The PDK used here is ASAP7 with modified .lib files: the timing, capacitance and power values were changed, while the .lef, .gds and wire RC files are unchanged. All results below are for the modified .lib, and differ from what the original PDK gives.

<file path="config.mk">
export PLATFORM = asap7
export DESIGN_NAME = fluorescence_acquisition_sequencer
export DESIGN_NICKNAME = d
export VERILOG_FILES = /design/src/rtl/fluorescence_acquisition_sequencer.sv
export SDC_FILE = /design/constraint.sdc
export NUM_CORES = 1
export LEC_CHECK = 0
export ABC_AREA = 1
export BUFFER_PORTS_ARGS = -buffer_cell BUFx2_ASAP7_75t_R
export CAP_MARGIN = 20
export CORE_ASPECT_RATIO = 1.1
export CORE_MARGIN = 2
export CORE_UTILIZATION = 24
export CORNER = TC
export CTS_CLUSTER_SIZE = 28
export DETAILED_ROUTE_END_ITERATION = 10
export GPL_TIMING_DRIVEN = 1
export PLACE_DENSITY = 0.41
export SLEW_MARGIN = 5
export SYNTH_ARGS = -nofsm -noshare
export SYNTH_HDL_FRONTEND = slang
export SYNTH_SLANG_ARGS = --single-unit
export TC_NLDM_LIB_FILES = /design/modified/asap7sc7p5t_AO_RVT_TT_nldm_211120.lib /design/modified/asap7sc7p5t_INVBUF_RVT_TT_nldm_220122.lib /design/modified/asap7sc7p5t_OA_RVT_TT_nldm_211120.lib /design/modified/asap7sc7p5t_SIMPLE_RVT_TT_nldm_211120.lib /design/modified/asap7sc7p5t_SEQ_RVT_TT_nldm_220123.lib
</file>
<file path="constraint.sdc">
# times in ps, capacitances in fF
create_clock -name clock_50_mhz -period 390 [get_ports clock_50_mhz]
set_clock_uncertainty 20 [all_clocks]
set_input_delay 0 -clock clock_50_mhz [delete_from_list [all_inputs] [get_ports clock_50_mhz]]
set_output_delay 0 -clock clock_50_mhz [all_outputs]
set_load 0.5 [all_outputs]
</file>
<file path="src/rtl/fluorescence_acquisition_sequencer.sv">
// Light-source sequencer and gated photon counter for the fluorescence front end.
// Optional blanked-pulse counter and port: define BLANKED_COUNT_EN.
module fluorescence_acquisition_sequencer #(
  parameter int CNT_W   = 32,
  parameter int TIMER_W = 32,
  parameter int FRAME_W = 16
) (
  input  logic               clock_50_mhz,
  input  logic               reset,
  input  logic               start,
  input  logic               abort,
  input  logic [TIMER_W-1:0] half_period_cfg,
  input  logic [TIMER_W-1:0] blank_cfg,
  input  logic [FRAME_W-1:0] period_cfg,
  input  logic [FRAME_W-1:0] frames_cfg,
  input  logic               pulse_in,
  output logic               light_source_pin,
  output logic               busy,
  output logic               result_valid,
  input  logic               result_ready,
  output logic [CNT_W-1:0]   bright_count,
  output logic [CNT_W-1:0]   dark_count,
`ifdef BLANKED_COUNT_EN
  output logic [CNT_W-1:0]   blanked_count,
`endif
  output logic               overrun,
  output logic               done
);

  typedef enum logic [1:0] {
    S_IDLE = 2'd0,
    S_RUN  = 2'd1,
    S_FEND = 2'd2
  } state_e;

  localparam logic [CNT_W-1:0]   CNT_MAX = '1;
  localparam logic [CNT_W-1:0]   CNT_0   = '0;
  localparam logic [TIMER_W-1:0] T_0     = '0;
  localparam logic [TIMER_W-1:0] T_1     = 1;
  localparam logic [TIMER_W-1:0] T_2     = 2;
  localparam logic [FRAME_W-1:0] F_0     = '0;
  localparam logic [FRAME_W-1:0] F_1     = 1;

  function automatic logic [CNT_W-1:0] sat_inc(input logic [CNT_W-1:0] v);
    return (v == CNT_MAX) ? v : v + 1'b1;
  endfunction

  state_e             state_q, state_d;
  logic               light_q, light_d;
  logic [TIMER_W-1:0] t_q, t_d;
  logic [TIMER_W-1:0] h_q, h_d;
  logic [TIMER_W-1:0] blank_q, blank_d;
  logic [FRAME_W-1:0] per_q, per_d;
  logic [FRAME_W-1:0] frames_q, frames_d;
  logic [FRAME_W-1:0] per_cnt_q, per_cnt_d;
  logic [FRAME_W-1:0] frame_cnt_q, frame_cnt_d;
  logic [CNT_W-1:0]   bright_acc_q, bright_acc_d;
  logic [CNT_W-1:0]   dark_acc_q, dark_acc_d;
  logic [CNT_W-1:0]   bright_res_q, bright_res_d;
  logic [CNT_W-1:0]   dark_res_q, dark_res_d;
  logic               valid_q, valid_d;
  logic               overrun_q, overrun_d;
  logic               done_q, done_d;
`ifdef BLANKED_COUNT_EN
  logic [CNT_W-1:0]   blank_acc_q, blank_acc_d;
  logic [CNT_W-1:0]   blank_res_q, blank_res_d;
`endif

  logic               last_t;
  logic               frame_last;
  logic               counted;
  logic [FRAME_W-1:0] frame_nxt;

  assign last_t     = (t_q == h_q - T_1);
  assign frame_last = last_t && !light_q && (per_cnt_q == per_q - F_1);
  assign counted    = pulse_in && (t_q >= blank_q);
  assign frame_nxt  = frame_cnt_q + F_1;

  // Next-state, timing, accumulation and result handshake
  always_comb begin
    state_d      = state_q;
    light_d      = light_q;
    t_d          = t_q;
    h_d          = h_q;
    blank_d      = blank_q;
    per_d        = per_q;
    frames_d     = frames_q;
    per_cnt_d    = per_cnt_q;
    frame_cnt_d  = frame_cnt_q;
    bright_acc_d = bright_acc_q;
    dark_acc_d   = dark_acc_q;
    bright_res_d = bright_res_q;
    dark_res_d   = dark_res_q;
    valid_d      = valid_q;
    overrun_d    = overrun_q;
    done_d       = 1'b0;
`ifdef BLANKED_COUNT_EN
    blank_acc_d  = blank_acc_q;
    blank_res_d  = blank_res_q;
`endif

    if (valid_q && result_ready) begin
      valid_d = 1'b0;
    end

    unique case (state_q)
      S_IDLE: begin
        if (start && !abort) begin
          state_d      = S_RUN;
          light_d      = 1'b1;
          t_d          = T_0;
          h_d          = (half_period_cfg < T_2) ? T_2 : half_period_cfg;
          blank_d      = blank_cfg;
          per_d        = (period_cfg == F_0) ? F_1 : period_cfg;
          frames_d     = frames_cfg;
          per_cnt_d    = F_0;
          frame_cnt_d  = F_0;
          bright_acc_d = CNT_0;
          dark_acc_d   = CNT_0;
          overrun_d    = 1'b0;
`ifdef BLANKED_COUNT_EN
          blank_acc_d  = CNT_0;
`endif
        end
      end
      S_RUN: begin
        if (counted) begin
          if (light_q) begin
            bright_acc_d = sat_inc(bright_acc_q);
          end else begin
            dark_acc_d = sat_inc(dark_acc_q);
          end
        end
`ifdef BLANKED_COUNT_EN
        if (pulse_in && !counted) begin
          blank_acc_d = sat_inc(blank_acc_q);
        end
`endif
        if (last_t) begin
          t_d     = T_0;
          light_d = !light_q;
          if (!light_q) begin
            if (frame_last) begin
              state_d = S_FEND;
            end else begin
              per_cnt_d = per_cnt_q + F_1;
            end
          end
        end else begin
          t_d = t_q + T_1;
        end
      end
      S_FEND: begin
        if (!valid_q) begin
          bright_res_d = bright_acc_q;
          dark_res_d   = dark_acc_q;
          valid_d      = 1'b1;
`ifdef BLANKED_COUNT_EN
          blank_res_d  = blank_acc_q;
`endif
        end else begin
          overrun_d = 1'b1;
        end
        bright_acc_d = CNT_0;
        dark_acc_d   = CNT_0;
`ifdef BLANKED_COUNT_EN
        blank_acc_d  = CNT_0;
`endif
        per_cnt_d    = F_0;
        frame_cnt_d  = frame_nxt;
        t_d          = T_0;
        if ((frames_q != F_0) && (frame_nxt == frames_q)) begin
          state_d = S_IDLE;
          light_d = 1'b0;
          done_d  = 1'b1;
        end else begin
          state_d = S_RUN;
          light_d = 1'b1;
        end
      end
      default: begin
        state_d = S_IDLE;
      end
    endcase

    // Abort overrides everything in an active run; overrun survives
    if (abort && (state_q != S_IDLE)) begin
      state_d      = S_IDLE;
      light_d      = 1'b0;
      t_d          = T_0;
      per_cnt_d    = F_0;
      frame_cnt_d  = F_0;
      bright_acc_d = CNT_0;
      dark_acc_d   = CNT_0;
      bright_res_d = CNT_0;
      dark_res_d   = CNT_0;
      valid_d      = 1'b0;
      done_d       = 1'b0;
`ifdef BLANKED_COUNT_EN
      blank_acc_d  = CNT_0;
      blank_res_d  = CNT_0;
`endif
    end
  end

  // State and datapath registers
  always_ff @(posedge clock_50_mhz) begin
    if (reset) begin
      state_q      <= S_IDLE;
      light_q      <= 1'b0;
      t_q          <= T_0;
      h_q          <= T_0;
      blank_q      <= T_0;
      per_q        <= F_0;
      frames_q     <= F_0;
      per_cnt_q    <= F_0;
      frame_cnt_q  <= F_0;
      bright_acc_q <= CNT_0;
      dark_acc_q   <= CNT_0;
      bright_res_q <= CNT_0;
      dark_res_q   <= CNT_0;
      valid_q      <= 1'b0;
      overrun_q    <= 1'b0;
      done_q       <= 1'b0;
`ifdef BLANKED_COUNT_EN
      blank_acc_q  <= CNT_0;
      blank_res_q  <= CNT_0;
`endif
    end else begin
      state_q      <= state_d;
      light_q      <= light_d;
      t_q          <= t_d;
      h_q          <= h_d;
      blank_q      <= blank_d;
      per_q        <= per_d;
      frames_q     <= frames_d;
      per_cnt_q    <= per_cnt_d;
      frame_cnt_q  <= frame_cnt_d;
      bright_acc_q <= bright_acc_d;
      dark_acc_q   <= dark_acc_d;
      bright_res_q <= bright_res_d;
      dark_res_q   <= dark_res_d;
      valid_q      <= valid_d;
      overrun_q    <= overrun_d;
      done_q       <= done_d;
`ifdef BLANKED_COUNT_EN
      blank_acc_q  <= blank_acc_d;
      blank_res_q  <= blank_res_d;
`endif
    end
  end

  assign light_source_pin = light_q;
  assign busy             = (state_q != S_IDLE);
  assign result_valid     = valid_q;
  assign bright_count     = bright_res_q;
  assign dark_count       = dark_res_q;
  assign overrun          = overrun_q;
  assign done             = done_q;
`ifdef BLANKED_COUNT_EN
  assign blanked_count    = blank_res_q;
`endif

endmodule

</file>
<file path="asap7_excerpts/config.mk">
# From asap7/config.mk (excerpt)
# A value set with ?= is a default, which the design's own settings replace.
export DONT_USE_CELLS          = *x1p*_ASAP7* *xp*_ASAP7*
export DONT_USE_CELLS          += SDF* ICG*
export MIN_ROUTING_LAYER       ?= M2
export MIN_CLK_ROUTING_LAYER   ?= M4
export MAX_ROUTING_LAYER       ?= M7
</file>
<file path="asap7_excerpts/tech.lef">
# From asap7/lef/asap7_tech_1x_201209.lef (excerpt)
LAYER M1
  TYPE ROUTING ;
  DIRECTION VERTICAL ;
  PITCH 0.036 ;
  WIDTH 0.018 ;
END M1
LAYER M2
  TYPE ROUTING ;
  DIRECTION HORIZONTAL ;
  WIDTH 0.018 ;
  PITCH 0.045 0.036 ;
END M2
LAYER M3
  TYPE ROUTING ;
  DIRECTION VERTICAL ;
  PITCH 0.036 ;
  WIDTH 0.018 ;
END M3
LAYER M4
  TYPE ROUTING ;
  DIRECTION HORIZONTAL ;
  PITCH 0.048 ;
  WIDTH 0.024 ;
END M4
LAYER M5
  TYPE ROUTING ;
  DIRECTION VERTICAL ;
  PITCH 0.048 ;
  WIDTH 0.024 ;
END M5
LAYER M6
  TYPE ROUTING ;
  DIRECTION HORIZONTAL ;
  PITCH 0.064 ;
  WIDTH 0.032 ;
END M6
LAYER M7
  TYPE ROUTING ;
  DIRECTION VERTICAL ;
  PITCH 0.064 ;
  WIDTH 0.032 ;
  TYPE ROUTING ;
  DIRECTION VERTICAL ;
END M7
# From asap7/lef/asap7sc7p5t_28_R_1x_220121a.lef (excerpt)
SITE asap7sc7p5t
  CLASS CORE ;
  SIZE 0.054 BY 0.270 ;
END asap7sc7p5t
</file>
<file path="asap7_excerpts/setRC.tcl">
# From asap7/setRC.tcl (excerpt)
# kohm/um and fF/um, for estimates until the routed wires are extracted.
set_layer_rc -layer M2 -resistance 4.62311E-02 -capacitance 1.84542E-01
set_layer_rc -layer M3 -resistance 3.63251E-02 -capacitance 1.53955E-01
set_layer_rc -layer M4 -resistance 2.03083E-02 -capacitance 1.89434E-01
set_layer_rc -layer M5 -resistance 1.93005E-02 -capacitance 1.71593E-01
set_layer_rc -layer M6 -resistance 1.18619E-02 -capacitance 1.76146E-01
set_layer_rc -layer M7 -resistance 1.25311E-02 -capacitance 1.47030E-01
set_wire_rc -signal -resistance 3.23151E-02 -capacitance 1.73323E-01
set_wire_rc -clock -resistance 5.13971E-02 -capacitance 1.44549E-01
</file>
<file path="asap7_excerpts/modified/cells.lib">
/* Modified .lib (not the original ASAP7 values) */
/* An excerpt, not the whole library; the values are the modified ones that the flow read. Cells:
   for some kinds of gate, the type with the most instances after synthesis of run 1. Some cells of
   the worst setup path after synthesis of run 1 are included. Some of that path's arcs have their
   delay table, with only the index points near the path's slews and loads. Further tables are
   examples, with their first few index points only. Units and nominal conditions, the same in each
   file, are given once. Other cells, attributes and tables are omitted. */
/* /design/modified/asap7sc7p5t_AO_RVT_TT_nldm_211120.lib (modified) */
library (asap7sc7p5t_AO_RVT_TT_nldm_211120) {
  delay_model : table_lookup;
  capacitive_load_unit (1,ff);
  leakage_power_unit : "1pW";
  time_unit : "1ps";
  voltage_unit : "1V";
  input_threshold_pct_fall : 50;
  input_threshold_pct_rise : 50;
  nom_voltage : 0.7;
  output_threshold_pct_fall : 50;
  output_threshold_pct_rise : 50;
  slew_lower_threshold_pct_fall : 10;
  slew_lower_threshold_pct_rise : 10;
  slew_upper_threshold_pct_fall : 90;
  slew_upper_threshold_pct_rise : 90;
  lu_table_template (delay_template_7x7_x1) {
    variable_1 : input_net_transition;
    variable_2 : total_output_net_capacitance;
  }
  cell (AO21x1_ASAP7_75t_R) {
    area : 0.08748;
    leakage_power () {
      value : 103.133;
    }
    pin (Y) {
      direction : output;
      function : "(A1 * A2) + (B)";
      timing () {
        related_pin : "A1";
        timing_sense : positive_unate;
        timing_type : combinational;
        cell_rise (delay_template_7x7_x1) {
          index_1 ("5, 10");
          index_2 ("0.72, 1.44, 2.88");
          values ( \
            "15.9871, 19.1249, 24.8267", \
            "17.0494, 20.1857, 25.8823" \
          );
        }
      }
    }
    pin (A1) {
      direction : input;
      capacitance : 0.622748;
    }
    pin (A2) {
      direction : input;
      capacitance : 0.638422;
    }
    pin (B) {
      direction : input;
      capacitance : 0.639225;
    }
  }
}
/* /design/modified/asap7sc7p5t_INVBUF_RVT_TT_nldm_220122.lib (modified) */
library (asap7sc7p5t_INVBUF_RVT_TT_nldm_211120) {
  lu_table_template (delay_template_7x7_x1) {
    variable_1 : input_net_transition;
    variable_2 : total_output_net_capacitance;
  }
  power_lut_template (power_template_7x7_x1) {
    variable_1 : input_transition_time;
    variable_2 : total_output_net_capacitance;
  }
  cell (BUFx2_ASAP7_75t_R) {
    area : 0.0729;
    leakage_power () {
      value : 118.691;
    }
    pin (Y) {
      direction : output;
      function : "A";
    }
    pin (A) {
      direction : input;
      capacitance : 0.598392;
    }
  }
  cell (BUFx4f_ASAP7_75t_R) {
    area : 0.11664;
    pin (Y) {
      direction : output;
      function : "A";
      timing () {
        related_pin : "A";
        timing_sense : positive_unate;
        timing_type : combinational;
        cell_fall (delay_template_7x7_x1) {
          index_1 ("10, 20");
          index_2 ("5.76, 11.52");
          values ( \
            "14.7174, 18.163", \
            "17.1209, 20.558" \
          );
        }
      }
    }
    pin (A) {
      direction : input;
      capacitance : 1.12469;
    }
  }
  cell (INVx1_ASAP7_75t_R) {
    area : 0.04374;
    leakage_power () {
      value : 39.3923;
    }
    pin (Y) {
      direction : output;
      function : "!A";
      internal_power () {
        related_pin : "A";
        rise_power (power_template_7x7_x1) {
          index_1 ("5, 10");
          index_2 ("0.72, 1.44");
          values ( \
            "0.0984766, 0.101053", \
            "0.094152, 0.0965828" \
          );
        }
      }
    }
    pin (A) {
      direction : input;
      capacitance : 0.576533;
    }
  }
  cell (INVx2_ASAP7_75t_R) {
    area : 0.05832;
    pin (Y) {
      direction : output;
      function : "!A";
      timing () {
        related_pin : "A";
        timing_sense : negative_unate;
        timing_type : combinational;
        cell_fall (delay_template_7x7_x1) {
          index_1 ("5, 10");
          index_2 ("1.44, 2.88");
          values ( \
            "3.20565, 4.5481", \
            "4.09345, 5.51005" \
          );
        }
      }
    }
    pin (A) {
      direction : input;
      capacitance : 1.10931;
    }
  }
}
/* /design/modified/asap7sc7p5t_OA_RVT_TT_nldm_211120.lib (modified) */
library (asap7sc7p5t_OA_RVT_TT_nldm_211120) {
  lu_table_template (delay_template_7x7_x1) {
    variable_1 : input_net_transition;
    variable_2 : total_output_net_capacitance;
  }
  power_lut_template (power_template_7x7_x1) {
    variable_1 : input_transition_time;
    variable_2 : total_output_net_capacitance;
  }
  cell (OAI21x1_ASAP7_75t_R) {
    area : 0.11664;
    leakage_power () {
      value : 130.279;
    }
    pin (Y) {
      direction : output;
      function : "(!A1 * !A2) + (!B)";
      timing () {
        related_pin : "A1";
        timing_sense : negative_unate;
        timing_type : combinational;
        cell_rise (delay_template_7x7_x1) {
          index_1 ("10, 20");
          index_2 ("0.72, 1.44, 2.88");
          values ( \
            "8.05705, 10.0144, 13.8846", \
            "10.1967, 12.2556, 16.1393" \
          );
        }
      }
      internal_power () {
        related_pin : "B";
        when : "(!A1 * A2)";
        rise_power (power_template_7x7_x1) {
          index_1 ("5, 10, 20");
          index_2 ("0.72, 1.44, 2.88");
          values ( \
            "0.180208, 0.182144, 0.185254", \
            "0.174959, 0.178465, 0.179739", \
            "0.172678, 0.173703, 0.177744" \
          );
        }
      }
    }
    pin (A1) {
      direction : input;
      capacitance : 1.1569;
    }
    pin (A2) {
      direction : input;
      capacitance : 0.990597;
    }
    pin (B) {
      direction : input;
      capacitance : 1.30072;
    }
  }
}
/* /design/modified/asap7sc7p5t_SIMPLE_RVT_TT_nldm_211120.lib (modified) */
library (asap7sc7p5t_SIMPLE_RVT_TT_nldm_211120) {
  lu_table_template (delay_template_7x7_x1) {
    variable_1 : input_net_transition;
    variable_2 : total_output_net_capacitance;
  }
  cell (AND2x2_ASAP7_75t_R) {
    area : 0.08748;
    leakage_power () {
      value : 76.3909;
    }
    pin (Y) {
      direction : output;
      function : "(A * B)";
    }
    pin (A) {
      direction : input;
      capacitance : 0.463993;
    }
    pin (B) {
      direction : input;
      capacitance : 0.505269;
    }
  }
  cell (AND2x4_ASAP7_75t_R) {
    area : 0.1458;
    pin (Y) {
      direction : output;
      function : "(A * B)";
      timing () {
        related_pin : "A";
        timing_sense : positive_unate;
        timing_type : combinational;
        cell_rise (delay_template_7x7_x1) {
          index_1 ("20, 40, 80, 160");
          index_2 ("2.88, 5.76");
          values ( \
            "15.3269, 17.7654", \
            "17.8656, 20.3808", \
            "21.5322, 24.083", \
            "26.2604, 28.9483" \
          );
        }
      }
    }
    pin (A) {
      direction : input;
      capacitance : 0.981907;
    }
    pin (B) {
      direction : input;
      capacitance : 0.94696;
    }
  }
  cell (MAJx2_ASAP7_75t_R) {
    area : 0.13122;
    leakage_power () {
      value : 100.287;
    }
    pin (Y) {
      direction : output;
      function : "(A * B) + (A * C) + (B * C)";
      timing () {
        related_pin : "A";
        timing_sense : positive_unate;
        timing_type : combinational;
        cell_rise (delay_template_7x7_x1) {
          index_1 ("5, 10");
          index_2 ("1.44, 2.88");
          values ( \
            "19.8439, 23.3652", \
            "21.1947, 24.709" \
          );
        }
      }
    }
    pin (A) {
      direction : input;
      capacitance : 0.717142;
    }
    pin (B) {
      direction : input;
      capacitance : 1.35325;
    }
    pin (C) {
      direction : input;
      capacitance : 1.15081;
    }
  }
  cell (NAND2x1_ASAP7_75t_R) {
    area : 0.08748;
    leakage_power () {
      value : 46.5301;
    }
    pin (Y) {
      direction : output;
      function : "(!A) + (!B)";
      timing () {
        related_pin : "A";
        timing_sense : negative_unate;
        timing_type : combinational;
        cell_rise (delay_template_7x7_x1) {
          index_1 ("5, 10");
          index_2 ("0.72, 1.44");
          values ( \
            "10.4809, 13.4747", \
            "12.2134, 15.3055" \
          );
        }
      }
    }
    pin (A) {
      direction : input;
      capacitance : 1.16842;
    }
    pin (B) {
      direction : input;
      capacitance : 1.16859;
    }
  }
  cell (NOR2x1_ASAP7_75t_R) {
    area : 0.08748;
    leakage_power () {
      value : 75.4978;
    }
    pin (Y) {
      direction : output;
      function : "(!A * !B)";
    }
    pin (A) {
      direction : input;
      capacitance : 1.05143;
    }
    pin (B) {
      direction : input;
      capacitance : 1.06804;
    }
  }
  cell (NOR2x2_ASAP7_75t_R) {
    area : 0.1458;
    pin (Y) {
      direction : output;
      function : "(!A * !B)";
      timing () {
        related_pin : "A";
        timing_sense : negative_unate;
        timing_type : combinational;
        cell_rise (delay_template_7x7_x1) {
          index_1 ("5, 10");
          index_2 ("1.44, 2.88");
          values ( \
            "7.91677, 10.3449", \
            "9.1828, 11.6266" \
          );
        }
      }
    }
    pin (A) {
      direction : input;
      capacitance : 2.02733;
    }
    pin (B) {
      direction : input;
      capacitance : 2.15337;
    }
  }
  cell (OR3x1_ASAP7_75t_R) {
    area : 0.08748;
    leakage_power () {
      value : 56.3083;
    }
    pin (Y) {
      direction : output;
      function : "(A) + (B) + (C)";
      timing () {
        related_pin : "C";
        timing_sense : positive_unate;
        timing_type : combinational;
        cell_fall (delay_template_7x7_x1) {
          index_1 ("5, 10");
          index_2 ("1.44, 2.88");
          values ( \
            "17.3446, 20.6125", \
            "17.9689, 21.2416" \
          );
        }
      }
    }
    pin (A) {
      direction : input;
      capacitance : 0.839943;
    }
    pin (B) {
      direction : input;
      capacitance : 0.785348;
    }
    pin (C) {
      direction : input;
      capacitance : 0.785754;
    }
  }
  cell (XOR2x2_ASAP7_75t_R) {
    area : 0.16038;
    leakage_power () {
      value : 124.433;
    }
    pin (Y) {
      direction : output;
      function : "(A * !B) + (!A * B)";
      timing () {
        related_pin : "A";
        timing_sense : positive_unate;
        timing_type : combinational;
        when : "!B";
        cell_rise (delay_template_7x7_x1) {
          index_1 ("5, 10");
          index_2 ("1.44, 2.88");
          values ( \
            "23.0693, 26.9818", \
            "24.2774, 28.1872" \
          );
        }
      }
    }
    pin (A) {
      direction : input;
      capacitance : 1.23392;
    }
    pin (B) {
      direction : input;
      capacitance : 1.30252;
    }
  }
}
/* /design/modified/asap7sc7p5t_SEQ_RVT_TT_nldm_220123.lib (modified) */
library (asap7sc7p5t_SEQ_RVT_TT_nldm_220123) {
  lu_table_template (delay_template_7x7) {
    variable_1 : input_net_transition;
    variable_2 : total_output_net_capacitance;
  }
  power_lut_template (passive_power_template_7x1) {
    variable_1 : input_transition_time;
  }
  cell (DFFHQNx1_ASAP7_75t_R) {
    area : 0.2916;
    leakage_power () {
      value : 117.166;
    }
    pin (QN) {
      direction : output;
      function : "IQN";
      timing () {
        related_pin : "CLK";
        timing_sense : non_unate;
        timing_type : rising_edge;
        cell_rise (delay_template_7x7) {
          index_1 ("5, 10");
          index_2 ("1.44, 2.88, 5.76");
          values ( \
            "39.3365, 45.3681, 55.4819", \
            "40.6522, 46.6851, 56.7975" \
          );
        }
      }
    }
    pin (CLK) {
      direction : input;
      capacitance : 0.488978;
      internal_power () {
        when : "(!D * !QN)";
        fall_power (passive_power_template_7x1) {
          index_1 ("5, 10, 20");
          values ( \
            "0.45907, 0.456324, 0.451605" \
          );
        }
      }
    }
    pin (D) {
      direction : input;
      capacitance : 0.575587;
    }
    ff (IQN,IQNN) {
      clocked_on : "CLK";
      next_state : "!D";
    }
  }
}
</file>
(results with the modified .lib)
### Word level (Yosys, flattened, before mapping)

Cells that the tools add are included.

| storage, ports and cells | value |
|---|---|
| logic and storage cells | 107 |
| input port bits | 102 |
| bits in registers | 294 |
| output and inout bits | 69 |
| memories kept | 0 |
| bits in latches | 0 |
| memory bits (writable) | 0 |
| memory bits (read-only) | 0 |

| operators by class | value |
|---|---|
| order comparisons | 2 |
| shift-type cells | 0 |
| mux-type cells | 36 |
| reduce and logical (&&, ||, !) cells | 27 |
| bitwise operators | 2 |
| $mul | 0 |
| $add $sub $neg | 7 |
| equal/unequal tests | 17 |
| divide/modulo/power cells | 0 |

Operators with widths:

| operator | count |
|---|---|
| two-way mux 32 bit | 9 |
| case mux 32 bit (3 select lines) | 3 |
| adder 32 x 1 -> 32 bit (second input constant) | 3 |
| two-way mux 16 bit | 5 |
| equality test 32 bit (second input constant) | 2 |
| case mux 16 bit (3 select lines) | 1 |
| adder 16 x 1 -> 16 bit (second input constant) | 2 |
| equality test 16 bit | 2 |
| equality test 32 bit | 1 |
| >= comparator 32 bit | 1 |
| < comparator 32 x 2 -> 1 bit (second input constant) | 1 |
| case mux 16 bit (2 select lines) | 1 |
| subtractor 32 x 1 -> 32 bit (second input constant) | 1 |
| != test 2 bit (second input constant) | 10 |
| logical NOT 16 bit | 1 |
| nonzero test 16 bit | 1 |
| subtractor 16 x 1 -> 16 bit (second input constant) | 1 |
| AND reduction 5 bit | 3 |
| two-way mux 1 bit | 10 |
| two-way mux 2 bit | 4 |
| AND reduction 2 bit | 4 |
| logical AND 1 bit | 7 |
| case mux 2 bit (3 select lines) | 1 |
| AND reduction 3 bit | 2 |
| other kinds (12) | 15 |

### Longest topological paths before layout

Gate-level depths: netlist of run 1.

| depth | value |
|---|---|
| depth after elaboration | 8 |
| depth in mapped cells | 22 |

### Least setup slack after synthesis of run 1

No wires, ideal clock.

| timing | value |
|---|---|
| kind | register to register |
| start point | register h_q[0] |
| end point | register per_cnt_q[9] |
| data required time | 356.4 ps |
| stages on the path, launching flop included | 17 |
| arrival time | 286.6 ps |
| slack | 69.8 ps |
| cell sequence | DFFHQNx1 > AND2x4 > INVx2 > OR2x2 > OR2x2 > OR3x1 > AND2x2 > OR3x1 > OR4x1 > OR3x1 > OAI21x1 > AND2x4 > INVx3 > BUFx4f > OAI21x1 > INVx1 > NOR2x2 |

| on the way | value |
|---|---|
| cells in the longest elaborated chain, start to end | 6 |
| elaborated cells on any way between the ends | 7 |
| classes of those cells | add/sub (1); eq/ne (3); reduce/logical (3) |

RTL lines:

| item | line | source |
|---|---|---|
| from (decl) | 51 | `logic [TIMER_W-1:0] h_q, h_d;` |
| from (signal assigned) | 212 | `h_q <= T_0;` |
| from (signal assigned) | 233 | `h_q <= h_d;` |
| subtractor 32 x 1 -> 32 bit * | 74 | `assign last_t = (t_q == h_q - T_1);` |
| equality test 32 bit * | 74 |  |
| logical AND 1 bit (2 in a row) | 75 | `assign frame_last = last_t && !light_q && (per_cnt_q == per_q - F_1);` |
| != test 2 bit (no line) | n/a |  |
| AND reduction 5 bit (no line) * | n/a |  |
| to (signal assigned) | 237 | `per_cnt_q <= per_cnt_d;` |
| to (decl) | 55 | `logic [FRAME_W-1:0] per_cnt_q, per_cnt_d;` |

Every way passes the cells marked *; elsewhere a longest branch is shown, timed or not.
A chain may end at the register's enable or synchronous reset.

### Final worst setup path of run 1

| timing | value |
|---|---|
| start point | register dark_acc_q[1] |
| end point | register dark_acc_q[26] |

| on the way | value |
|---|---|
| cells in the longest elaborated chain, start to end | 5 |
| elaborated cells on any way between the ends | 8 |
| classes of those cells | add/sub (1); eq/ne (2); mux (4); reduce/logical (1) |

RTL lines:

| item | line | source |
|---|---|---|
| from (decl) | 58 | `logic [CNT_W-1:0] dark_acc_q, dark_acc_d;` |
| from (signal assigned) | 240 | `dark_acc_q <= dark_acc_d;` |
| adder 32 x 1 -> 32 bit | 45 | `return (v == CNT_MAX) ? v : v + 1'b1;` |
| two-way mux 32 bit | 45 |  |
| two-way mux 32 bit | 128 | `if (light_q) begin` |
| two-way mux 32 bit | 127 | `if (counted) begin` |
| case mux 32 bit (3 select lines) | 106 | `unique case (state_q)` |

Several ways; a longest one is shown, not always the timed one. The select of a mux whose other input is x is not followed.

### The excerpt's cells in the synthesized netlist of run 1

Cells by type:

| cell type | count | area of all instances (um^2) |
|---|---|---|
| INVx1 | 685 | 29.962 |
| OAI21x1 | 389 | 45.373 |
| AO21x1 | 309 | 27.031 |
| DFFHQNx1 | 294 | 85.730 |
| OR3x1 | 164 | 14.347 |
| AND2x2 | 126 | 11.022 |
| NOR2x1 | 108 | 9.448 |
| BUFx2 | 102 | 7.436 |
| NAND2x1 | 96 | 8.398 |
| XOR2x2 | 43 | 6.896 |
| INVx2 | 13 | 0.758 |
| NOR2x2 | 4 | 0.583 |
| MAJx2 | 4 | 0.525 |
| BUFx4f | 3 | 0.350 |
| AND2x4 | 2 | 0.292 |
| other types (21) | 325 | 34.292 |
| total | 2667 | 282.444 |

### Cell delays on the worst setup path before layout of run 1

No wires, ideal clock.

| start of the path | value |
|---|---|
| kind | register to register |
| clock arrival at the launching flip-flop | 0.0 ps |

Arc by arc:

| cell type | arc | edges | input transition (ps) | fanout | load capacitance (fF) | arc delay (ps) |
|---|---|---|---|---|---|---|
| DFFHQNx1 | CLK->QN | rise->rise | 0.0 | 6 | 4.81 | 50.8 |
| AND2x4 | A->Y | rise->rise | 40.2 | 4 | 2.70 | 17.7 |
| INVx2 | A->Y | rise->fall | 8.1 | 3 | 2.85 | 5.1 |
| OR2x2 | A->Y | fall->fall | 6.3 | 8 | 6.55 | 18.8 |
| OR2x2 | B->Y | fall->fall | 15.4 | 5 | 4.62 | 18.0 |
| OR3x1 | A->Y | fall->fall | 11.9 | 1 | 0.51 | 14.4 |
| AND2x2 | B->Y | fall->fall | 5.8 | 1 | 0.84 | 12.2 |
| OR3x1 | A->Y | fall->fall | 5.5 | 1 | 0.84 | 14.5 |
| OR4x1 | A->Y | fall->fall | 7.0 | 1 | 0.79 | 17.8 |
| OR3x1 | C->Y | fall->fall | 8.0 | 3 | 2.58 | 20.3 |
| OAI21x1 | A2->Y | fall->rise | 13.3 | 8 | 7.07 | 25.4 |
| AND2x4 | B->Y | rise->rise | 45.9 | 6 | 5.06 | 21.8 |
| INVx3 | A->Y | rise->fall | 11.7 | 7 | 7.97 | 8.1 |
| BUFx4f | A->Y | fall->fall | 11.3 | 10 | 11.41 | 18.4 |
| OAI21x1 | A1->Y | fall->rise | 15.6 | 1 | 0.58 | 8.9 |
| INVx1 | A->Y | rise->fall | 10.3 | 1 | 2.03 | 6.8 |
| NOR2x2 | A->Y | fall->rise | 8.9 | 1 | 0.58 | 7.4 |

| end of the path | value |
|---|---|
| arrival time | 286.6 ps |
| data required time | 356.4 ps |
| slack | 69.8 ps |

(results with the modified .lib)
==> results.cfg, run 1 <==
[clock_network]
clk_pin_slew_ps = 19
clkLatencyLatePin_ps = 64
root_buffer = BUFx8
htree_num_levels = 1
cts_buffers = 19
clockBufferDepth = 3
cts_setup_buffers = 0
clkSinkCount = 294
cts_tree = built

[power]
vdd_drop_max_uv = 3940
leakagePower_nw = 241
intPower_mw = 1.22
p_seq_share_pct = 39.8
swShare_pct = 39.9
powerDensity_mw_per_mm2 = 5690
pwr-share-clk_pct = 29.7
power_frac_comb_pct = 30.5
power.switching_mw = 0.808

[logic_synthesis]
synth_commonest_cells = 685 x INVx1, 389 x OAI21x1, 309 x AO21x1, 294 x DFFHQNx1, 164 x OR3x1
synth_cells = 2667
synthesis.area_um2 = 282
synthFlopType = DFFHQNx1
synth-seq-cells = 294
ys_types = 36
syn-num-nets = 2769
synth.avg_cell_area_um2 = 0.106
netlist.area_leader.share_pct = 30.4
async_reset_ff_share_pct = 0
yosysWarnings = 1
synth.area.top_cells = DFFHQNx1 30%, OAI21x1 16%, INVx1 11%
synth_area_leader_cell = DFFHQNx1
yosysMostFrequentCell = INVx1
yosysSeqAreaShare_pct = 30.4

[worst_setup_path]
cp-end-kind = flop
path_cells = OR3x1 > OR3x1 > OR3x2 > INVx2 > NAND2x2 > OR3x2 > OR3x1 > OR3x1 > OAI21x1 > BUFx3 > OAI21x1 > INVx1 > OAI21x1 > BUFx2 > INVx1
crit_required_ps = 420
reg2regPathDepth = 15
crit_arrival_ps = 382
critPathSlowestCell = DFFHQNx1
cp_max_fo = 30
start_kind = flop
cp_slowest_stage_delay_ps = 52
reg2reg_slack_ps = 38
cpMostUsedCell = OR3x1
worstSetupPathType = reg -> reg

[sta]
rsz0062_at_grt = false
drv_slew = 0
setup_violations = 0
tns_ps = 0
period_share_pct = 90.2
worst_slew_pin_slew_ps = 161
fmax_mhz = 2840
fin_crit_ps = 352
hold_viol_final = 0
slew_headroom_pct = 49.6

[grt]
grt_overflow_total = 0
grt_pass1_wl_um = 11600
grtUsageTotal_pct = 6.02
grt_pass1_vias = 21600
grt_max_degree = 66

[die]
coreArea_mm2 = 0.00116
die_w_um = 36.7
die_area_mm2 = 0.00147
dieHeight_um = 40.0
io-pin-count = 171
initial_core_util_pct = 24.3
rows = 132

[outcome]
outcome = completed

[detailed_routing]
drt_first_pass_iters = 4
first_iter_violations = 372
viasPerCell = 6.15
ant_nets = 0
wl_per_cell_um = 2.01
vias = 23300
totalWireLength_um = 7600
drc = 0

[cells_and_area]
layout-drive-gt1-share_pct = 34.2
final_nets = 3542
syn2layout_area_growth_pct = 26.0
n_antenna_cell = 0
stdcell_area_um2 = 356

[worst_hold_path]
holdCritPathClass = in -> reg
hold_depth = 6

[place]
dp_hpwl_um = 5570
post_dp_cell_area_um2 = 299
gp_congestion = 0.551
io_buffers = 170

[flow_run]
max-cap-violations = 0
==> flip-flops by register name, indices dropped and copies added (netlist names) <==
register and count:
done 1, frame_cnt_q 16, per_cnt_q 16, dark_count 32, result_valid 1, light_source_pin 1
t_q 32, state_q 2, frames_q 16, overrun 1, h_q 32, dark_acc_q 32
per_q 16, blank_q 32, bright_count 32, bright_acc_q 32
==> cell usage in the layout (no fill, tap or decap), types with 3 or more instances in the layout <==
| master | netlist | final |
|---|---|---|
| OAI22x1 | 29 | 29 |
| AO22x1 | 4 | 4 |
| INVx2 | 13 | 13 |
| AND4x1 | 35 | 35 |
| AND2x2 | 126 | 126 |
| BUFx8 | 0 | 4 |
| BUFx3 | 6 | 30 |
| DFFHQNx1 | 294 | 294 |
| AO21x1 | 309 | 308 |
| MAJx2 | 4 | 4 |
| AND3x1 | 76 | 76 |
| NOR2x2 | 4 | 4 |
| XOR2x2 | 43 | 43 |
| OR5x1 | 13 | 13 |
| INVx4 | 1 | 4 |
| BUFx16f | 0 | 18 |
| INVx3 | 1 | 4 |
| XNOR2x2 | 13 | 13 |
| BUFx6f | 4 | 10 |
| OR3x1 | 164 | 164 |
| OR4x1 | 50 | 50 |
| INVx1 | 685 | 684 |
| OR2x2 | 57 | 57 |
| OA211x2 | 4 | 4 |
| BUFx2 | 102 | 831 |
| AO32x1 | 15 | 15 |
| NAND2x1 | 96 | 96 |
| NOR2x1 | 108 | 108 |
| NAND3x1 | 3 | 3 |
| BUFx10 | 0 | 3 |
| OAI21x1 | 389 | 389 |
==> metrics by stage <==
step | power, mW | worst slack, ps | utilization (%) | instances | hold WS [ps]
after floorplan | 1.26 | 69.8 | - | 2667 | -9.37
after global placement | 1.35 | 50.8 | 25.7 | 3088 | 4.40
after detailed placement | 1.35 | 46.7 | 25.7 | 3088 | 4.20
after CTS | 2.05 | 40.6 | 30.4 | 3747 | -12.0
after global routing | 2.11 | 27.8 | 30.6 | 3783 | 2.19
final | 2.03 | 38.3 | 30.6 | 3783 | 0.196
==> path summary, 6_finish.rpt <==
path	end	start
max reg2reg	dark_acc_q[26]	dark_acc_q[1]
max	dark_acc_q[26]	dark_acc_q[1]
min reg2reg	bright_count[24]	bright_count[24]
min	overrun	reset
==> layout make-up <==
| cell class | instances | area [µm²] |
|---|---|---|
| inverter | 700 | 31.0 |
| sequential | 294 | 85.7 |
| multi-input combinational | 1552 | 156 |
| clock inverter | 9 | 1.20 |
| clock buffer | 24 | 6.88 |
| tap | 331 | 9.65 |
| timing repair buffer | 873 | 65.3 |
| fill | 5610 | 806 |
==> cells by family after synthesis <==
logic type / after synthesis / share of synthesized area, %
flops: 294 / 30.4
compound gates: 754 / 28.3
fa+ha+maj: 4 / 0.186
simple gates: 737 / 23.6
buf+inv: 821 / 14.3
xor+xnor: 57 / 3.24
==> power by group through the flow <==
stage / logic (mW) / clock network, mW / registers, mW
3_3_place_gp: 0.527 / 0 / 0.825
4_1_cts: 0.618 / 0.621 / 0.808
3_5_place_dp: 0.527 / 0 / 0.825
5_1_grt: 0.658 / 0.647 / 0.809
6_report: 0.619 / 0.602 / 0.806
2_1_floorplan: 0.454 / 0 / 0.809
==> critical path, delay by kind of cell (launching register included) <==
family / cells / cell delay, ps
flops: 1 / 52
simple gates: 7 / 155
buf+inv: 5 / 76
compound gates: 3 / 28
==> repair_timing <==
action / CTS / global route
hold buffers: 626 / 35
resized for setup: 0 / 0
endpoints found under the hold margin: 166 / 36
==> routing by layer <==
layer	share of wire [%]	wire length, µm	global-route usage, %
M7	0	0	0
M6	0	0	0
M5	1.8	137	0.877
M4	5.7	432	1.40
M3	48	3620	12.3
M2	45	3410	14.5
No activity file was read; power rests on OpenSTA's default activity.
==> run 2, diff against run 1 <==
REMOVE_ABC_BUFFERS = 1   (was not set)
(results with the modified .lib)
==> run 2 against run 1 <==
Net effect: non-clock buffer count stayed put; worst hold slack better by 0.24 ps; critical path type unchanged; setup slack better by 4.1 ps; largest power group unchanged; count of clock-buffer cells in the layout is 4 higher; combinational power hardly changed.
==> results.cfg, run 2 (synthesized netlist as in run 1, its figures left out) <==
[outcome]
outcome = completed

[clock_network]
cts_buffers = 19
root_buffer = BUFx8
clkLatencyLatePin_ps = 65
clk_pin_slew_ps = 12
cts_tree = built
htree_num_levels = 1
cts_resized = 0
clockBufferDepth = 3
cts_setup_buffers = 0
clkSinkCount = 294

[sta]
fin_crit_ps = 348
rsz0062_at_grt = false
period_share_pct = 89.1
setup_violations = 0
hold_viol_final = 0
slew_headroom_pct = 52.8
worst_slew_pin_slew_ps = 151
drv_slew = 0
fmax_mhz = 2880

[grt]
busiest_layer = M2
grt_overflow_total = 0
grt_pass1_wl_um = 11700
use_m3_pct = 12.0
grt_util_m4_pct = 1.56
use_m2_pct = 15.0
grt_pass1_vias = 21700
grtUsageTotal_pct = 6.05
grt_max_degree = 66

[worst_hold_path]
holdCritPathClass = in -> reg

[detailed_routing]
wl_per_cell_um = 2.01
totalWireLength_um = 7610
drt_first_pass_iters = 4
drc = 0
ant_nets = 0
first_iter_violations = 377
vias = 23300
viasPerCell = 6.17

[place]
gp_congestion = 0.548
dp_hpwl_um = 5550
io_buffers = 170
placed_cells = 3090

[cells_and_area]
final_cell_mix = 830 x BUFx2, 683 x INVx1, 389 x OAI21x1, 308 x AO21x1, 294 x DFFHQNx1
final_nets = 3542
final_util_pct = 30.7
nFillCells = 5651
instances_no_fill = 3783
final_common_cell = BUFx2
n_antenna_cell = 0
layout-drive-gt1-share_pct = 34.2
syn2layout_area_growth_pct = 26.2

[die]
die_w_um = 36.7
coreArea_mm2 = 0.00116
dieHeight_um = 40.0
initial_core_util_pct = 24.3
io-pin-count = 171
die_area_mm2 = 0.00147
rows = 132

[flow_run]
max-cap-violations = 0

[power]
vdd_drop_max_uv = 4300
leakagePower_nw = 242
powerDensity_mw_per_mm2 = 5760

[worst_setup_path]
crit_required_ps = 427
critPathSlowestCell = DFFHQNx1
cp-end-kind = flop
worstSetupPathType = reg -> reg
cp_max_fo = 14
cp_slowest_stage_delay_ps = 51
cpMostUsedCell = OR3x1
crit_arrival_ps = 385
path_cells = OR3x1 > OR3x1 > OR3x2 > INVx2 > NAND2x2 > OR3x2 > OR3x1 > OR3x1 > OAI21x1 > INVx1 > OAI21x1 > BUFx3 > NOR2x1 > OAI21x1 > INVx1
start_kind = flop
[run 2: cell count changes in the layout (fill, tap and decap cells not counted)]
cell          previous run  this run
CKINVDCx10               0         1
BUFx3                   30        31
BUFx8                    4         6
CKINVDCx5p33             2         0
CKINVDCx8                0         1
INVx5                    2         1
INVx1                  684       683
BUFx2                  831       830
BUFx10                   3         5
INVx4                    4         2
[run 2: per-layer routing]
metal	routed length, µm	vias up
M4	462	71
M5	127	2
M7	0	-
M3	3540	698
M1	-	10000
M2	3480	12600
M6	2	0
[run 2: power breakdown]
group | internal [mW] | leakage [nW] | switching (mW) | total [mW]
Sequential | 0.759 | 33.1 | 0.0488 | 0.808
Combinational | 0.224 | 198 | 0.396 | 0.620
Clock | 0.259 | 10.9 | 0.367 | 0.626
[run 2: cell type report]
cell class                      instances  area (µm²)  area share, %
Multi-Input combinational cell       1552         156           43.8
Timing Repair Buffer                  873        65.3           18.3
Tap cell                              331        9.65           2.71
Sequential cell                       294        85.7           24.1
Inverter                              700        31.0           8.69
Clock buffer                           28        7.64           2.14
Clock inverter                          5       0.904          0.254
[run 2: worst max-delay path: cells and delay by family, from the launching register on]
kind | cells | cell delay [ps]
flip-flops | 1 | 51
buffers and inverters | 4 | 58
AO/OA/AOI/OAI | 3 | 32
AND/OR/NAND/NOR | 8 | 170
[run 2: worst paths after layout]
kind	startpoint	end	slack, ps	depth (start not counted)
max reg2reg	dark_acc_q[1]	dark_acc_q[12]	42	15
max	dark_acc_q[1]	dark_acc_q[12]	42	15
min reg2reg	dark_count[14]	dark_count[14]	29	2
min	abort	t_q[0]	0.4	5
[run 2: repair_timing]
item	4_1_cts	5_1_grt
hold buffers	626	34
endpoints found under the hold margin	160	33
endpoints found under the setup margin	0	0
[run 2: through the flow]
stage	TNS [ps]	worst slack, ps	power, mW	area [µm²]	hold slack, ps
after floorplan	-53805	-367	1.25	273	-9.37
after global placement	0	50.4	1.35	299	2.67
after detailed placement	0	48.0	1.35	300	2.52
after CTS	0	41.5	2.08	354	-12.6
after global routing	0	31.9	2.15	356	0.500
final	0	42.4	2.05	356	0.437
==> run 3, diff against run 2 <==
--- a/config.mk
+++ b/config.mk
@@ -14,2 +14,3 @@
 export CORNER = TC
+export CTS_CLUSTER_DIAMETER = 25
 export CTS_CLUSTER_SIZE = 28
--- a/constraint.sdc
+++ b/constraint.sdc
@@ -5,2 +5,2 @@
 set_output_delay 0 -clock clock_50_mhz [all_outputs]
-set_load 0.5 [all_outputs]
+set_load 10 [all_outputs]
(results with the modified .lib)
==> run 3 against run 2 <==
Net effect: register-to-register slack is essentially flat; sequential share of layout area up 0.33 points; flip-flop and latch count stayed put; routed wire length shrank 1.1%; critical path type unchanged; largest power group unchanged.
==> results.cfg, run 3 (synthesized netlist as in run 1, its figures left out) <==
[sta]
fin_crit_ps = 347
hold_viol_final = 0
worst_slack_ps = 43.2
rsz0062_at_grt = false
holdWs_ps = 1.46
setup_violations = 0
worst_slew_pin_slew_ps = 159
period_share_pct = 88.9
fmax_mhz = 2880
drv_slew = 0
slew_headroom_pct = 50.2

[worst_setup_path]
r2r-start = dark_acc_q[1]
reg2reg_slack_ps = 43
crit_end = dark_acc_q[0]
start_kind = flop
crit_required_ps = 418
reg2regPathDepth = 15
crit_arrival_ps = 375
cp_max_fo = 14
critPathLaunch = dark_acc_q[1]
cp-end-kind = flop
worstSetupPathType = reg -> reg
timing.rr.end = dark_acc_q[0]

[place]
post_dp_cell_area_um2 = 300
io_buffers = 170
place_ws_ps = 48.0
gp_congestion = 0.548
dp_hpwl_um = 5550

[clock_network]
root_buffer = BUFx8
cts_tree = built
cts_buffers = 14
clockBufferDepth = 3
holdBufCountCts = 622
cts_setup_buffers = 0
cts_resized = 0
clk_pin_slew_ps = 13
htree_num_levels = 1
clkSinkCount = 294
clkLatencyLatePin_ps = 62

[power]
leakagePower_nw = 237
vdd_drop_max_uv = 3510
powerDensity_mw_per_mm2 = 5410

[detailed_routing]
totalWireLength_um = 7530
viasPerCell = 6.16
drt_first_pass_iters = 4
wl_per_cell_um = 2.01
ant_nets = 0
vias = 23100
drc = 0
first_iter_violations = 292

[die]
io-pin-count = 171
coreArea_mm2 = 0.00116
dieHeight_um = 40.0
initial_core_util_pct = 24.3
rows = 132
die_w_um = 36.7
die_area_mm2 = 0.00147

[cells_and_area]
final_common_cell = BUFx2
layout-drive-gt1-share_pct = 33.7
nFillCells = 5671
n_antenna_cell = 0
syn2layout_area_growth_pct = 24.5
final_nets = 3521
stdcell_area_um2 = 352
final_cell_mix = 814 x BUFx2, 682 x INVx1, 389 x OAI21x1, 308 x AO21x1, 294 x DFFHQNx1

[grt]
grt_overflow_total = 0
grt_max_degree = 66
grt_pass1_vias = 21600
grtUsageTotal_pct = 6.00
grt_pass1_wl_um = 11600

[flow_run]
max-cap-violations = 0

[outcome]
outcome = completed

[worst_hold_path]
holdCritPathClass = in -> reg
==> run 3: cell types whose count changed in the layout (fill, tap and decap cells not counted), sizes merged <==
cell	previous run	this run
BUF	901	873
INV	703	701
CKINVDC	2	0
==> run 3: worst min path at each step <==
stage	startpoint	endpoint	slack [ps]	depth (start not counted)
finish	abort	state_q[1]	1	4
global route	abort	state_q[1]	4	4
CTS	frames_cfg[1]	frames_q[1]	-10	9
detailed placement	result_ready	result_valid	3	3
global placement	result_ready	result_valid	3	3
floorplan	pulse_in	bright_acc_q[22]	-9	3
==> run 3: final cells by class <==
type / instances / area, µm² / area share (%)
Inverter: 700 / 31.0 / 8.81
Clock inverter: 1 / 0.146 / 0.0415
Multi-Input combinational cell: 1552 / 156 / 44.4
Sequential cell: 294 / 85.7 / 24.4
Timing Repair Buffer: 857 / 64.2 / 18.2
Clock buffer: 16 / 4.69 / 1.34
Tap cell: 331 / 9.65 / 2.75
==> run 3: metrics by stage <==
step / instances / utilization [%] / setup TNS, ps / power (mW)
floorplan: 2546 / - / -60653 / 1.25
global placement: 3089 / 25.8 / 0 / 1.36
detailed placement: 3090 / 25.8 / 0 / 1.36
CTS: 3729 / 30.1 / 0 / 1.93
global route: 3751 / 30.2 / 0 / 1.99
finish: 3751 / 30.2 / 0 / 1.90
==> run 3: layer usage <==
layer  wire length [µm]  vias up  GRT usage (%)
M6                    0        0              0
M5                  113        0          0.612
M2                 3460    12400           15.0
M3                 3500      651           12.0
M4                  454       72           1.45
M7                    0        -              0
M1                    -     9961              -
==> run 3: critical path, cell delays in order (launching register included) <==
cell,delay (ps)
DFFHQNx1,51
OR3x1,26
OR3x1,24
OR3x2,23
INVx2,7
NAND2x2,10
OR3x2,25
OR3x1,24
OR3x1,24
OAI21x1,12
INVx1,21
OAI21x1,12
BUFx3,25
OAI21x1,10
INVx1,5
AND2x2,12
==> run 3: power breakdown <==
| part | total (mW) | leakage [nW] | internal [mW] | switching (mW) |
|---|---|---|---|---|
| sequential | 0.803 | 33.1 | 0.754 | 0.0486 |
| clock | 0.478 | 6.57 | 0.159 | 0.319 |
| combinational | 0.622 | 197 | 0.222 | 0.399 |
| total | 1.90 | 237 | 1.14 | 0.766 |
